==> src/rtl/axi4lite_pkg.sv <==
// Shared definitions for the AXI4-Lite register-file responder.
//   - AXI response codes driven on bresp/rresp
//   - byte offsets of the register bank
package axi4lite_pkg;

   localparam logic [1:0] RESP_OKAY   = 2'b00;
   localparam logic [1:0] RESP_SLVERR = 2'b10;
   localparam logic [1:0] RESP_DECERR = 2'b11;

   localparam logic [1:0] REG_CTRL      = 2'd0;
   localparam logic [1:0] REG_IRQ_MASK  = 2'd1;
   localparam logic [1:0] REG_STATUS    = 2'd2;
   localparam logic [1:0] REG_IRQ_FLAGS = 2'd3;

endpackage

==> src/rtl/axi4lite_wr_hold.sv <==
// Single-entry capture register for one AXI write channel (AW, or W+strobe).
// Ports:
//   clk, rst_n : clock, asynchronous active-low reset
//   valid      : channel valid from the master
//   data       : channel payload
//   clear      : consume the held entry (write commit)
//   ready      : channel ready back to the master, registered
//   full       : an entry is held
//   q          : held payload
module axi4lite_wr_hold #(
   parameter int W = 8
) (
   input  logic         clk,
   input  logic         rst_n,
   input  logic         valid,
   input  logic [W-1:0] data,
   input  logic         clear,
   output logic         ready,
   output logic         full,
   output logic [W-1:0] q
);

   logic         full_q, full_d;
   logic         ready_q, ready_d;
   logic [W-1:0] data_q, data_d;

   // ready is a flop (not !full) so it can sit at 0 during reset and
   // rise only on the first edge after reset is released.
   always_comb begin
      full_d = full_q;
      data_d = data_q;
      if (clear) full_d = 1'b0;
      if (valid && ready_q) begin
         full_d = 1'b1;
         data_d = data;
      end
      ready_d = !full_d;
   end

   always_ff @(posedge clk or negedge rst_n) begin
      if (!rst_n) begin
         full_q  <= 1'b0;
         ready_q <= 1'b0;
         data_q  <= '0;
      end else begin
         full_q  <= full_d;
         ready_q <= ready_d;
         data_q  <= data_d;
      end
   end

   assign ready = ready_q;
   assign full  = full_q;
   assign q     = data_q;

endmodule

==> src/rtl/axi4lite_regfile_slave.sv <==
// AXI4-Lite responder exposing a four-entry control/status register bank.
//   0x0 CTRL (rw), 0x1 IRQ_MASK (rw), 0x2 STATUS (ro, live status_in),
//   0x3 IRQ_FLAGS (write-1-to-clear, set by irq_event_in); 0x4+ DECERR.
// Ports:
//   s_axi_aclk / s_axi_aresetn : clock, asynchronous active-low reset
//   s_axi_aw* / s_axi_w* / s_axi_b* : write address, data, response
//   s_axi_ar* / s_axi_r*            : read address, data
//   ctrl_out     : CTRL contents
//   status_in    : hardware status returned on STATUS reads
//   irq_event_in : per-bit set pulses for IRQ_FLAGS
//   irq_out      : registered |(IRQ_FLAGS & IRQ_MASK)
module axi4lite_regfile_slave #(
   parameter int                    ADDR_WIDTH = 3,
   parameter int                    DATA_WIDTH = 8,
   parameter logic [DATA_WIDTH-1:0] CTRL_RESET = '0
) (
   input  logic                    s_axi_aclk,
   input  logic                    s_axi_aresetn,
   input  logic [ADDR_WIDTH-1:0]   s_axi_awaddr,
   input  logic                    s_axi_awvalid,
   output logic                    s_axi_awready,
   input  logic [DATA_WIDTH-1:0]   s_axi_wdata,
   input  logic [DATA_WIDTH/8-1:0] s_axi_wstrb,
   input  logic                    s_axi_wvalid,
   output logic                    s_axi_wready,
   output logic [1:0]              s_axi_bresp,
   output logic                    s_axi_bvalid,
   input  logic                    s_axi_bready,
   input  logic [ADDR_WIDTH-1:0]   s_axi_araddr,
   input  logic                    s_axi_arvalid,
   output logic                    s_axi_arready,
   output logic [DATA_WIDTH-1:0]   s_axi_rdata,
   output logic [1:0]              s_axi_rresp,
   output logic                    s_axi_rvalid,
   input  logic                    s_axi_rready,
   output logic [DATA_WIDTH-1:0]   ctrl_out,
   input  logic [DATA_WIDTH-1:0]   status_in,
   input  logic [DATA_WIDTH-1:0]   irq_event_in,
   output logic                    irq_out
);

   import axi4lite_pkg::*;

   localparam int STRB_W = DATA_WIDTH / 8;

   // ---------------- write channel holds ----------------
   logic                         aw_full, w_full, commit;
   logic [ADDR_WIDTH-1:0]        aw_addr;
   logic [STRB_W+DATA_WIDTH-1:0] w_hold;
   logic [DATA_WIDTH-1:0]        w_data, wmask;
   logic [STRB_W-1:0]            w_strb;

   axi4lite_wr_hold #(.W(ADDR_WIDTH)) u_aw_hold (
      .clk   (s_axi_aclk),
      .rst_n (s_axi_aresetn),
      .valid (s_axi_awvalid),
      .data  (s_axi_awaddr),
      .clear (commit),
      .ready (s_axi_awready),
      .full  (aw_full),
      .q     (aw_addr)
   );

   axi4lite_wr_hold #(.W(STRB_W + DATA_WIDTH)) u_w_hold (
      .clk   (s_axi_aclk),
      .rst_n (s_axi_aresetn),
      .valid (s_axi_wvalid),
      .data  ({s_axi_wstrb, s_axi_wdata}),
      .clear (commit),
      .ready (s_axi_wready),
      .full  (w_full),
      .q     (w_hold)
   );

   assign {w_strb, w_data} = w_hold;

   // Commit is held off while a response is outstanding; the holds then
   // stay full and backpressure AW/W on their own.
   assign commit = aw_full && w_full && !s_axi_bvalid;

   always_comb begin
      for (int b = 0; b < STRB_W; b++) wmask[b*8 +: 8] = {8{w_strb[b]}};
   end

   // ---------------- register bank state ----------------
   logic [DATA_WIDTH-1:0] ctrl_q, ctrl_d;
   logic [DATA_WIDTH-1:0] mask_q, mask_d;
   logic [DATA_WIDTH-1:0] flags_q, flags_d, flags_clr;
   logic                  irq_q, irq_d;
   logic                  bvalid_q, bvalid_d;
   logic [1:0]            bresp_q, bresp_d;
   logic                  wr_in_range;
   logic [1:0]            wr_idx;

   assign wr_in_range = (aw_addr >> 2) == '0;
   assign wr_idx      = aw_addr[1:0];

   always_comb begin
      ctrl_d    = ctrl_q;
      mask_d    = mask_q;
      flags_clr = '0;
      bvalid_d  = bvalid_q;
      bresp_d   = bresp_q;
      if (bvalid_q && s_axi_bready) bvalid_d = 1'b0;
      if (commit) begin
         bvalid_d = 1'b1;
         bresp_d  = RESP_OKAY;
         if (!wr_in_range) begin
            bresp_d = RESP_DECERR;
         end else begin
            case (wr_idx)
               REG_CTRL:      ctrl_d    = (ctrl_q & ~wmask) | (w_data & wmask);
               REG_IRQ_MASK:  mask_d    = (mask_q & ~wmask) | (w_data & wmask);
               REG_STATUS:    bresp_d   = RESP_SLVERR;
               REG_IRQ_FLAGS: flags_clr = w_data & wmask;
               default:       bresp_d   = RESP_DECERR;
            endcase
         end
      end
      // An event pulse overrides a same-cycle clear on the same bit.
      flags_d = (flags_q & ~flags_clr) | irq_event_in;
      irq_d   = |(flags_q & mask_q);
   end

   // ---------------- read path ----------------
   logic                  ar_hs;
   logic                  arready_q, arready_d;
   logic                  rvalid_q, rvalid_d;
   logic [1:0]            rresp_q, rresp_d;
   logic [DATA_WIDTH-1:0] rdata_q, rdata_d;

   assign ar_hs = s_axi_arvalid && arready_q;

   // Reads sample the bank before this cycle's commit, so a same-cycle
   // read of a register being written returns the old value.
   always_comb begin
      rvalid_d = rvalid_q;
      rresp_d  = rresp_q;
      rdata_d  = rdata_q;
      if (rvalid_q && s_axi_rready) rvalid_d = 1'b0;
      if (ar_hs) begin
         rvalid_d = 1'b1;
         rresp_d  = RESP_OKAY;
         rdata_d  = '0;
         if ((s_axi_araddr >> 2) != '0) begin
            rresp_d = RESP_DECERR;
         end else begin
            case (s_axi_araddr[1:0])
               REG_CTRL:      rdata_d = ctrl_q;
               REG_IRQ_MASK:  rdata_d = mask_q;
               REG_STATUS:    rdata_d = status_in;
               REG_IRQ_FLAGS: rdata_d = flags_q;
               default:       rdata_d = '0;
            endcase
         end
      end
      arready_d = !rvalid_d;
   end

   always_ff @(posedge s_axi_aclk or negedge s_axi_aresetn) begin
      if (!s_axi_aresetn) begin
         ctrl_q    <= CTRL_RESET;
         mask_q    <= '0;
         flags_q   <= '0;
         irq_q     <= 1'b0;
         bvalid_q  <= 1'b0;
         bresp_q   <= RESP_OKAY;
         arready_q <= 1'b0;
         rvalid_q  <= 1'b0;
         rresp_q   <= RESP_OKAY;
         rdata_q   <= '0;
      end else begin
         ctrl_q    <= ctrl_d;
         mask_q    <= mask_d;
         flags_q   <= flags_d;
         irq_q     <= irq_d;
         bvalid_q  <= bvalid_d;
         bresp_q   <= bresp_d;
         arready_q <= arready_d;
         rvalid_q  <= rvalid_d;
         rresp_q   <= rresp_d;
         rdata_q   <= rdata_d;
      end
   end

   assign s_axi_bvalid  = bvalid_q;
   assign s_axi_bresp   = bresp_q;
   assign s_axi_arready = arready_q;
   assign s_axi_rvalid  = rvalid_q;
   assign s_axi_rresp   = rresp_q;
   assign s_axi_rdata   = rdata_q;
   assign ctrl_out      = ctrl_q;
   assign irq_out       = irq_q;

endmodule
==> config.mk <==
export PLATFORM = asap7
export DESIGN_NAME = axi4lite_regfile_slave
export DESIGN_NICKNAME = d
export VERILOG_FILES = /design/src/rtl/axi4lite_pkg.sv /design/src/rtl/axi4lite_wr_hold.sv /design/src/rtl/axi4lite_regfile_slave.sv
export SDC_FILE = /design/constraint.sdc
export NUM_CORES = 1
export LEC_CHECK = 0
export BUFFER_PORTS_ARGS = -buffer_cell BUFx2_ASAP7_75t_R
export CAP_MARGIN = 20
export CORE_ASPECT_RATIO = 1.5
export CORE_UTILIZATION = 34
export CORNER = TC
export CTS_CLUSTER_SIZE = 12
export DETAILED_ROUTE_END_ITERATION = 10
export PLACE_DENSITY = 0.61
export SLEW_MARGIN = 20
export SYNTH_ARGS = -nofsm -noshare
export SYNTH_HDL_FRONTEND = slang
export SYNTH_SLANG_ARGS = --single-unit
==> constraint.sdc <==
# times in ps, capacitances in fF
create_clock -name s_axi_aclk -period 250 [get_ports s_axi_aclk]
set_input_delay 75 -clock s_axi_aclk [delete_from_list [all_inputs] [get_ports s_axi_aclk]]
set_output_delay 75 -clock s_axi_aclk [all_outputs]
set_load 2 [all_outputs]
## After elaboration in Yosys (flattened, before gate mapping)

Cells that the tools add are included.

- Bitwise operators: 10
- Muxes and demuxes: 16
- Reduce and logical (&&, ||, !) cells: 18
- Equality and inequality tests: 6

Operators by type and width:

| kind | count |
|---|---|
| $and A8 B8 Y8 | 5 |
| $mux W8 | 4 |
| $pmux W8 S4 | 1 |
| $or A8 B8 Y8 | 3 |
| $not A8 Y8 | 2 |
| $eq A2 B2 Y1 const B | 4 |
| $mux W1 | 8 |
| $reduce_or A8 Y1 | 1 |
| $logic_and A1 B1 Y1 | 7 |
| $mux W2 | 3 |
| $reduce_and A3 Y1 | 2 |
| $eq A2 B1 Y1 const B | 2 |
| $logic_not A1 Y1 | 4 |
| $logic_not A2 Y1 | 2 |
| $logic_not A3 Y1 | 1 |
| $reduce_bool A2 Y1 | 1 |

- Register bits: 56
- Word-level logic and storage cells: 66
- Input port bits: 38
- Output and inout port bits: 26

## Logic depth before layout (Yosys ltp)

Gate-level depths: netlist of run 1.

- Word-level depth: 7
- Mapped depth: 5
- Depth with buffers taken out: 4

## By module

A second synthesis of run 1 with hierarchy kept.

- Cells, all modules: 263
- Area, all modules: 39.381 um^2

By module, submodules not included:

| module | area an instance (um^2) | times used | cells an instance | seq. area each (um^2) |
|---|---|---|---|---|
| axi4lite_regfile_slave | 29.000 | 1 | 196 | 14.784 |
| axi4lite_wr_hold (u_w_hold) | 7.232 | 1 | 47 | 4.170 |
| axi4lite_wr_hold (u_aw_hold) | 3.149 | 1 | 20 | 1.895 |

## Least setup slack after synthesis of run 1

No wires, ideal clock.

- Kind: flip-flop to flip-flop
- Start: register u_aw_hold.data_q[1] (netlist: u_aw_hold.q[1])
- End: register flags_q[1]
- Setup time: 8.4 ps
- Period minus slack after synthesis: 226.0 ps
- Arrival: 217.6 ps
- Stages on the path, launching flop included: 5
- Path buffers: 0
- Setup slack: 24.0 ps
- Required time: 241.6 ps
- Path through: DFFASRHQNx1 -> OR3x1 -> OR5x2 -> OR2x2 -> AO21x2

- Word-level cells in the longest chain between the ends: 7

RTL lines:

| what | line | text |
|---|---|---|
| start, declared | axi4lite_wr_hold.sv:25 | `logic [W-1:0] data_q, data_d;` |
| start signal, assigned | axi4lite_wr_hold.sv:48 | `data_q <= data_d;` |
| $eq A2 B2 Y1 | axi4lite_regfile_slave.sv:111 | `case (wr_idx)` |
| $mux W8 | axi4lite_regfile_slave.sv:111 |  |
| $mux W8 | axi4lite_regfile_slave.sv:108 | `if (!wr_in_range) begin` |
| $mux W8 | axi4lite_regfile_slave.sv:105 | `if (commit) begin` |
| $not A8 Y8 | axi4lite_regfile_slave.sv:121 | `flags_d = (flags_q & ~flags_clr) \| irq_event_in;` |
| $and A8 B8 Y8 | axi4lite_regfile_slave.sv:121 |  |
| $or A8 B8 Y8 | axi4lite_regfile_slave.sv:121 |  |
| via flags_d[1] | axi4lite_regfile_slave.sv:88 | `logic [DATA_WIDTH-1:0] flags_q, flags_d, flags_clr;` |
| end signal, assigned | axi4lite_regfile_slave.sv:175 | `flags_q <= flags_d;` |
| end, declared | axi4lite_regfile_slave.sv:88 |  |

The timed path passes the listed nets, and every way through them passes these cells.
A chain may end at the register's enable or synchronous reset.

## Worst setup path in the final report of run 1

- Start: register bvalid_q (netlist: s_axi_bvalid)
- End: output port s_axi_bvalid

RTL lines:

| what | line | text |
|---|---|---|
| start, declared | axi4lite_regfile_slave.sv:90 | `logic bvalid_q, bvalid_d;` |
| start signal, assigned | axi4lite_regfile_slave.sv:177 | `bvalid_q <= bvalid_d;` |
| end, declared | axi4lite_regfile_slave.sv:27 | `output logic s_axi_bvalid,` |

No word-level cell between the ends.

==> results of run 1 <==
[area by class of cell]
| cell class | count | area (µm²) |
|---|---|---|
| Inverter | 44 | 2.00 |
| Clock buffer | 6 | 0.583 |
| Fill cell | 572 | 59.1 |
| Clock inverter | 1 | 0.0729 |
| Timing Repair Buffer | 78 | 6.04 |
| Tap cell | 94 | 2.74 |
| Tie cell | 55 | 2.41 |
| Multi-Input combinational cell | 143 | 14.5 |
| Sequential cell | 55 | 20.8 |
[cells in the mapped netlist (all sizes together)]
master | number | area share [%]
AND3 | 19 | 4.4
DFFASRHQN | 55 | 55
AND5 | 1 | 0.77
OA211 | 9 | 2.8
AND4 | 2 | 0.54
OAI22 | 4 | 1.5
OR4 | 1 | 0.27
OA21 | 2 | 0.54
NOR2 | 10 | 2.3
AO21 | 29 | 7.0
OAI21 | 3 | 0.93
BUF | 6 | 1.2
AO221 | 8 | 3.1
AND2 | 13 | 3.0
NAND2 | 14 | 3.2
TIEHI | 1 | 0.12
OR3 | 2 | 0.46
INV | 44 | 5.2
OR2 | 8 | 1.9
AOI21 | 17 | 5.2
OR5 | 1 | 0.35
[power by group through the flow]
stage	registers, mW	logic (mW)	clock network [mW]
6_report	0.462	0.393	0.120
5_1_grt	0.470	0.417	0.130
4_1_cts	0.469	0.361	0.123
3_5_place_dp	0.480	0.355	0
3_3_place_gp	0.479	0.350	0
2_1_floorplan	0.469	0.256	0
[cell families (layout without fill, tap and decap cells)]
| kind of cell | after synthesis | count (layout) |
|---|---|---|
| AO/OA/AOI/OAI | 72 | 72 |
| AND/OR/NAND/NOR | 71 | 71 |
| flip-flops | 55 | 55 |
| buffers and inverters | 50 | 129 |
| other | 1 | 55 |
[flip-flops by register name, indices dropped and copies added, names as in the netlist, 2 cells and up]
signal,flops
u_aw_hold.q,3
flags_q,8
mask_q,8
ctrl_out,8
u_w_hold.q,9
s_axi_rdata,8
s_axi_bresp,2
[routing by layer]
layer | wire length, µm | global-route usage [%] | vias to the layer above
M1 | - | - | 1039
M2 | 244 | 10.9 | 1384
M3 | 364 | 12.0 | 139
M4 | 61 | 2.22 | 34
M5 | 32 | 2.34 | 0
M6 | 0 | 0 | 0
M7 | 0 | 0 | -
[final timing paths]
kind	startpoint	cells after the start	slack (ps)	endpoint
min in group asynchronous	s_axi_aresetn	2	33	s_axi_rresp[0]
max	s_axi_bvalid	2	7	s_axi_bvalid
min	s_axi_bready	2	19	s_axi_bvalid
max reg2reg	s_axi_bvalid	5	15	ctrl_out[3]
min reg2reg	s_axi_bresp[1]	1	58	s_axi_bresp[1]
max in group asynchronous	s_axi_aresetn	2	181	s_axi_bresp[0]
[worst register-to-register path, stage by stage, from the launching register on]
cell and delay (ps):
DFFASRHQNx1 74, BUFx3 30, AND5x2 44, BUFx3 34
AND3x1 35, AOI21x1 10
[metrics by stage]
stage	area, µm²	cells	setup WS, ps	util (%)
finish	49.2	476	7.24	45.4
global route	49.2	476	1.08	45.4
CTS	48.4	467	0.841	44.7
detailed placement	47.6	459	21.1	44.0
global placement	47.6	459	23.5	44.0
floorplan	40.2	303	24.0	-
[cells in the final DEF, fill, tap and decap left out, types with 3 or more instances in the layout]
master,count
AND2x2,13
AND3x1,19
AO21x1,21
AO21x2,8
AO221x1,8
AOI21x1,17
BUFx2,63
BUFx3,14
BUFx4,5
DFFASRHQNx1,55
INVx1,41
NAND2x1,14
NOR2x1,10
OA211x2,9
OAI21x1,3
OAI22x1,4
OR2x2,8
TIEHIx1,55
[timing repair]
item                                    CTS  global route
endpoints found under the setup margin    1            10
setup buffers                             1             9
hold endpoints to repair                  0             0
pin swaps                                 0             0
gates cloned                              0             0
resized for setup                         0             2
==> metrics.md, run 1 <==
| Metric | Value |
|---|---|
| Final Hold Viols | 0 |
| IO Pins | 64 |
| Vias | 2596 |
| Synth Cell Area | 37.8 µm² |
| Worst endpoint required time | roughly 180 ps |
| Worst-Margin Slew | 102 ps |
| Total core area | 108 µm² |
| Initial DRC Count | 45 |
| Hold Buf Count CTS | 0 |
| Clock buffer count from CTS | 5 |
| Number of routed nets with antenna violations | 0 |
| Standard-cell rows | between 40 and 50 |
| Reg power frac | 47.4% |
| Family with the most delay on the worst path | flip-flops |
| CTS root buffer | BUFx4 |
| Final GP Congestion | approximately 0.51 |
| Tot GR Track Use | about 5.6% |
| Power per cell area | 19800 nW/µm² |
| Crit-path max FO | 2 |
| Synth Warn # | 1 |
| Largest family of logic cells by synthesized area | compound AO/OA/AOI/OAI gates |
| Avg Cell Area, Syn | 0.152 µm² |
| Largest net degree at the start of global routing | 56 |
| HP Class | primary input to flip-flop |
| Vias/cell | roughly 5.5 |
| LEAKAGE | roughly 31 nW |
| Maximum vdd drop | 4840 µV |
| Slew headroom | 68.1% |
| Sw Ratio | 37.1% |
| Internal power | 614 µW |
| Clock sinks | 55 |
| Port bufs | 63 |
| Clk network pwr share | between 10% and 20% |
| Layout cell share with drive strength beyond 1 | 34.0% |
| Adder-cell share of the synthesized area | 0% |
| CP Launch Type | flip-flop |
| Sw Pwr | between 300 and 400 µW |
| Drc violations | 0 |
| H-Tree Depth | 2 |
| Syn Inst Count | 249 |
| Worst skew pair latency | 60 ps |
| Setup TNS | 0 ps |
| Clk_skew | 5.00 ps |
| Vias in the first global route | between 2k and 2.5k |
| Minimum clock period | 243 ps |
| FMAX | 4120 MHz |
| Critical path capture point type | output port |
| Worst hold slack | around 19 ps |
| Sequential area share after synthesis | 55.1% |
| Worst Path Arrival | approximately 170 ps |
| WP buf/inv | 2 |
| Worst setup path category | flip-flop to output port |
| Final HPWL from detailed placement | 569 µm |
| NumNets Final | 420 |
| Drt first pass iters | 3 |
| Width of the die | 10.6 µm |
| RSZ-0062 raised after global routing | no |
| Die footprint | 158 µm² |
| Maxcap violations | 0 |
| Tcrit/Tclk final | a little over nine tenths |
| Setup violators final | 0 |
| ANT cells | 0 |
| Area delta synth->final | 30.0% |
| XOR/XNOR share of the synthesized area | 0% |
| Pins Over Slew Limit | 0 |
| Total power draw | 975 µW |
| Global-route wire length before repair | 1.15 mm |
| Initial core utilization | between 30% and 40% |
| Comb pwr share | 40.3% |
| Overflow after GRT | 0 |
| Die height | between 10 and 15 µm |
| Critical path's largest stage delay | 76 ps |
| Simple-gate portion of the synthesized area | around 17% |
| Synth unique cells | 25 |
| Outcome | finished, final reports clean |
| Routed len/inst | ~1.5 µm |
| Synth Register Bits | 55 |
| Slowest-stage cell, CP | DFFASRHQNx1 |
| Complex-gate fraction of the synthesized area | around a fifth |
| Worst path cell trace | INVx4, BUFx3 |
| CTS tree | done |
| Clk buf depth | 2 |
| Total wire length | 703 µm |
| Clock transition at path regs | around 30 ps |
Power figures use the tool's default switching activity.
==> run 2: changes to the inputs <==
--- a/config.mk
+++ b/config.mk
@@ -13,6 +13,7 @@
 export CTS_CLUSTER_SIZE = 12
 export DETAILED_ROUTE_END_ITERATION = 10
 export PLACE_DENSITY = 0.61
+export SETUP_SLACK_MARGIN = 20.0
 export SLEW_MARGIN = 20
 export SYNTH_ARGS = -nofsm -noshare
 export SYNTH_HDL_FRONTEND = slang
==> metrics.md, run 2 (synthesis results as in run 1) <==
| Metric | Value |
|---|---|
| Outcome | finished, final reports clean |
| Total core area | 108 µm² |
| Setup TNS | 0 ps |
| WP buf/inv | 2 |
| Vias/cell | 5.43 |
| H-Tree Depth | 2 |
| Max reg flops | 9 |
| Tot GR Track Use | 5.84% |
| Maximum vdd drop | 4950 µV |
| Critical path's largest stage delay | 77 ps |
| Worst skew pair latency | 60 ps |
| NumNets Final | roughly 440 |
| Vias | 2682 |
| Layout cell share with drive strength beyond 1 | 38.3% |
| Critical path capture point type | output port |
| Worst endpoint required time | 175 ps |
| Routed len/inst | 1.50 µm |
| Largest net degree at the start of global routing | between 50 and 60 |
| Port bufs | between 60 and 70 |
| Clock buffer count from CTS | 5 |
| Slowest-stage cell, CP | DFFASRHQNx1 |
| Minimum clock period | 242 ps |
| Die height | 14.9 µm |
| Post-Place Cells | 459 |
| ANT cells | 0 |
| Width of the die | 10.6 µm |
| FMAX | 4120 MHz |
| Clk buf depth | 2 |
| Final HPWL from detailed placement | 569 µm |
| Worst setup path category | flip-flop to output port |
| Area delta synth->final | 36.5% |
| IO Pins | 64 |
| Slack of the critical path | ~7.5 ps |
| Worst Path Arrival | approximately 170 ps |
| Drt first pass iters | 2 |
| Final GP Congestion | 0.513 |
| Worst hold slack | 19.2 ps |
| CTS tree | done |
| Initial DRC Count | 47 |
| Family with the most delay on the worst path | flip-flops |
| Total wire length | between 700 and 800 µm |
| Setup violators final | 0 |
| Number of routed nets with antenna violations | 0 |
| CP Launch Type | flip-flop |
| Maxcap violations | 0 |
| Initial core utilization | 34.9% |
| Fin cells | 494 |
| Clk_skew | 5.00 ps |
| Drc violations | 0 |
| Pins Over Slew Limit | 0 |
| Tcrit/Tclk final | 97.0% |
| RSZ-0062 raised after global routing | yes |
| Vias in the first global route | about 2.6k |
| Clock transition at path regs | 29 ps |
| Clock sinks | 55 |
| Die footprint | 158 µm² |
| Slew headroom | 63.4% |
| Worst path cell trace | INVx4, BUFx6f |
| Final Hold Viols | 0 |
| Crit-path max FO | 2 |
| Standard-cell rows | 47 |
| Power per cell area | 20400 nW/µm² |
| Worst-Margin Slew | 117 ps |
| Hold Buf Count CTS | 0 |
| Most frequent cells in the layout | DFFASRHQNx1, TIEHIx1, BUFx3, INVx1, BUFx2 |
| Global-route wire length before repair | 1.19 mm |
| Total power draw | about 1.1 mW |
| Pre-CTS setup slack | about 21 ps |
| CTS root buffer | BUFx4 |
| Overflow after GRT | 0 |
| HP Class | primary input to flip-flop |
| LEAKAGE | ~36 nW |
## run 2: cell types whose count changed in the layout (fill, tap and decap cells not counted), sizes merged
cell / delta
BUF: +18
## run 2: layout make-up
cell class	count	area (µm²)
Sequential cell	55	20.8
Multi-Input combinational cell	143	14.6
Fill cell	563	56.6
Tie cell	55	2.41
Timing Repair Buffer	96	8.33
Clock buffer	6	0.583
Clock inverter	1	0.0729
Tap cell	94	2.74
Inverter	44	2.04
## run 2: metrics by stage
step	util, %	cell area, µm²
global placement	44.0	47.6
CTS	46.5	50.3
global route	47.7	51.6
finish	47.7	51.6
floorplan	-	40.2
detailed placement	44.0	47.6
## run 2: final timing paths
kind / slack (ps) / start / to / cells after the start
worst max-delay path: 8 / s_axi_bvalid / s_axi_bvalid / 2
worst min-delay path: 19 / s_axi_bready / s_axi_bvalid / 2
worst max register to register: 19 / u_aw_hold.q[1] / flags_q[2] / 4
worst min register to register: 66 / mask_q[2] / mask_q[2] / 1
max in group asynchronous: 179 / s_axi_aresetn / s_axi_bresp[0] / 2
min in group asynchronous: 29 / s_axi_aresetn / s_axi_arready / 2
## run 2: worst reg2reg max path, stage delays in order (launching register included)
cell         delay [ps]
DFFASRHQNx1          68
OR3x1                33
OR5x2                71
OR2x2                32
AO21x2               23
## run 2: report_power, final
part	internal, mW	switching [mW]	total (mW)
registers	0.378	0.0845	0.463
clock network	0.0423	0.0775	0.120
logic	0.253	0.218	0.471
## run 2: repair_timing
| item | 4_1_cts | 5_1_grt |
|---|---|---|
| cloned | 0 | 1 |
| gates resized for setup | 31 | 11 |
| pin swaps | 0 | 9 |
| setup buffers | 17 | 10 |
| endpoints found under the setup margin | 40 | 48 |
## run 2: layer usage
metal / wire length, µm / part of all wire [%] / GRT usage (%)
M6: 0 / 0 / 0
M4: 58 / 7.8 / 2.25
M7: 0 / 0 / 0
M2: 251 / 34 / 11.2
M5: 34 / 4.6 / 2.41
M3: 398 / 54 / 12.6
==> run 3: changes to the inputs <==
--- a/config.mk
+++ b/config.mk
@@ -5,7 +5,7 @@
 export SDC_FILE = /design/constraint.sdc
 export NUM_CORES = 1
 export LEC_CHECK = 0
-export BUFFER_PORTS_ARGS = -buffer_cell BUFx2_ASAP7_75t_R
+export BUFFER_PORTS_ARGS = -buffer_cell BUFx4_ASAP7_75t_R
 export CAP_MARGIN = 20
 export CORE_ASPECT_RATIO = 1.5
 export CORE_UTILIZATION = 34
==> constraint.sdc (replaced) <==
# times in ps, capacitances in fF
create_clock -name s_axi_aclk -period 290 [get_ports s_axi_aclk]
set_input_delay 87 -clock s_axi_aclk [delete_from_list [all_inputs] [get_ports s_axi_aclk]]
set_output_delay 87 -clock s_axi_aclk [all_outputs]
set_load 2 [all_outputs]
==> metrics.md, run 3 (synthesis results as in run 1) <==
| Metric | Value |
|---|---|
| Outcome | finished, final reports clean |
| Vias | 2591 |
| Post-Place Cells | 455 |
| Final HPWL from detailed placement | about 570 µm |
| Design Area, Final | 50.6 µm² |
| Minimum clock period | 262 ps |
| Worst endpoint required time | 203 ps |
| Width of the die | 10.6 µm |
| Max reg flops | 9 |
| Largest net degree at the start of global routing | 56 |
| Vias in the first global route | 2541 |
| Critical path's largest stage delay | 70 ps |
| Routed len/inst | 1.54 µm |
| Most common cell after layout, fill and taps aside | BUFx4 |
| Wl on M2 | between 200 and 300 µm |
| Pins Over Slew Limit | 0 |
| Clock transition at path regs | a little under 30 ps |
| Standard-cell rows | 47 |
| Sw Ratio | 35.5% |
| Final Hold Viols | 0 |
| Power per cell area | 17400 nW/µm² |
| CTS tree | done |
| Sw Pwr | 311 µW |
| Worst hold slack | 37.4 ps |
| Fin cells | 470 |
| Clock sinks | 55 |
| Worst-Margin Slew | between 100 and 150 ps |
| Total power draw | 878 µW |
| IO Pins | 64 |
| Port bufs | 63 |
| Crit-path max FO | 2 |
| H-Tree Depth | 2 |
| Worst path cell trace | INVx1, BUFx4 |
| Reg power frac | a little under half |
| Worst Path Arrival | 175 ps |
| Placed Area | 49.0 µm² |
| Slew headroom | 59.8% |
| Worst skew pair latency | 59 ps |
| M3 WL | 371 µm |
| Maxcap violations | 0 |
| Overflow after GRT | 0 |
| Slowest-stage cell, CP | DFFASRHQNx1 |
| Drc violations | 0 |
| HP Class | primary input to flip-flop |
| Pre-CTS setup slack | 41.0 ps |
| Most frequent cells in the layout | BUFx4, DFFASRHQNx1, TIEHIx1, INVx1, AO21x1 |
| DR top layer | M5 |
| Maximum vdd drop | 3860 µV |
| DR WL M4 | 59 µm |
| Die height | 14.9 µm |
| Drt first pass iters | 4 |
| NumNets Final | 413 |
| FMAX | 3810 MHz |
| Filler instances | 588 |
| CTS root buffer | BUFx4 |
| Total core area | 108 µm² |
| Global-route wire length before repair | 1.19 mm |
| Initial DRC Count | 100 |
| LEAKAGE | 34.4 nW |
| Die footprint | 158 µm² |
| Critical path capture point type | output port |
| ANT cells | 0 |
| Clk network pwr share | ~15% |
| Setup violators final | 0 |
| Final Util | about 47% |
| Area delta synth->final | 33.7% |
| Slack of the critical path | ~28 ps |
| Clock buffer count from CTS | 5 |
| Initial core utilization | 34.9% |
| Clk_skew | 4.26 ps |
| Worst setup path category | flip-flop to output port |
| Setup TNS | 0 ps |
| CP Launch Type | flip-flop |
| Clk buf depth | 2 |
| Layout cell share with drive strength beyond 1 | between 30% and 40% |
| Vias/cell | roughly 5.5 |
| RSZ-0062 raised after global routing | no |
| Comb pwr share | 39.6% |
| Number of routed nets with antenna violations | 0 |
| Final GP Congestion | about 0.52 |
| Tcrit/Tclk final | 90.5% |
| Total wire length | 722 µm |
| Tot GR Track Use | about 5.8% |
| Internal power | 567 µW |
==> run 3: changes by cell type in the layout (fill, tap and decap cells not counted), sizes merged <==
cell	before	now
BUF	102	78
==> run 3: path summary, 6_finish.rpt <==
path / cells past startpoint / slack, ps / end / startpoint
min in group asynchronous: 1 / 49 / s_axi_rresp[0] / s_axi_aresetn
max reg2reg: 4 / 47 / flags_q[3] / u_aw_hold.q[1]
max: 2 / 28 / ctrl_out[0] / ctrl_out[0]
min reg2reg: 1 / 57 / ctrl_out[3] / ctrl_out[3]
max in group asynchronous: 1 / 209 / s_axi_bresp[1] / s_axi_aresetn
min: 2 / 37 / s_axi_bvalid / s_axi_bready
==> run 3: worst max-delay path, delay by kind of cell, from the launching register on <==
family | cells | cell delay [ps]
DFF | 1 | 70
buffers and inverters | 2 | 47
==> run 3: routing by layer <==
metal	global-route usage, %	up-vias
M3	12.3	124
M6	0	0
M7	0	-
M2	11.4	1406
M4	2.07	35
M5	2.62	0
M1	-	1026
==> run 3: power by group through the flow <==
stage          combinational [mW]  sequential [mW]  clock [mW]
6_report                    0.347            0.402       0.128
4_1_cts                     0.331            0.407       0.132
2_1_floorplan               0.221            0.404           0
3_5_place_dp                0.325            0.416           0
3_3_place_gp                0.321            0.416           0
5_1_grt                     0.367            0.409       0.138
==> run 3: timing repair <==
action	in CTS	in global routing
pin swaps	0	0
gates resized for setup	0	0
gates cloned	0	0
setup buffers	1	6
hold buffers	0	0
endpoints found under the setup margin	1	6
==> run 3: final cells by class <==
cell class	count	area, µm²	area share, %
multi-input combinational	143	14.5	28.7
inverter	44	1.98	3.92
timing repair buffer	71	7.13	14.1
clock inverter	1	0.0729	0.144
tap	94	2.74	5.42
clock buffer	7	0.889	1.76
sequential	55	20.8	41.2
tie	55	2.41	4.76
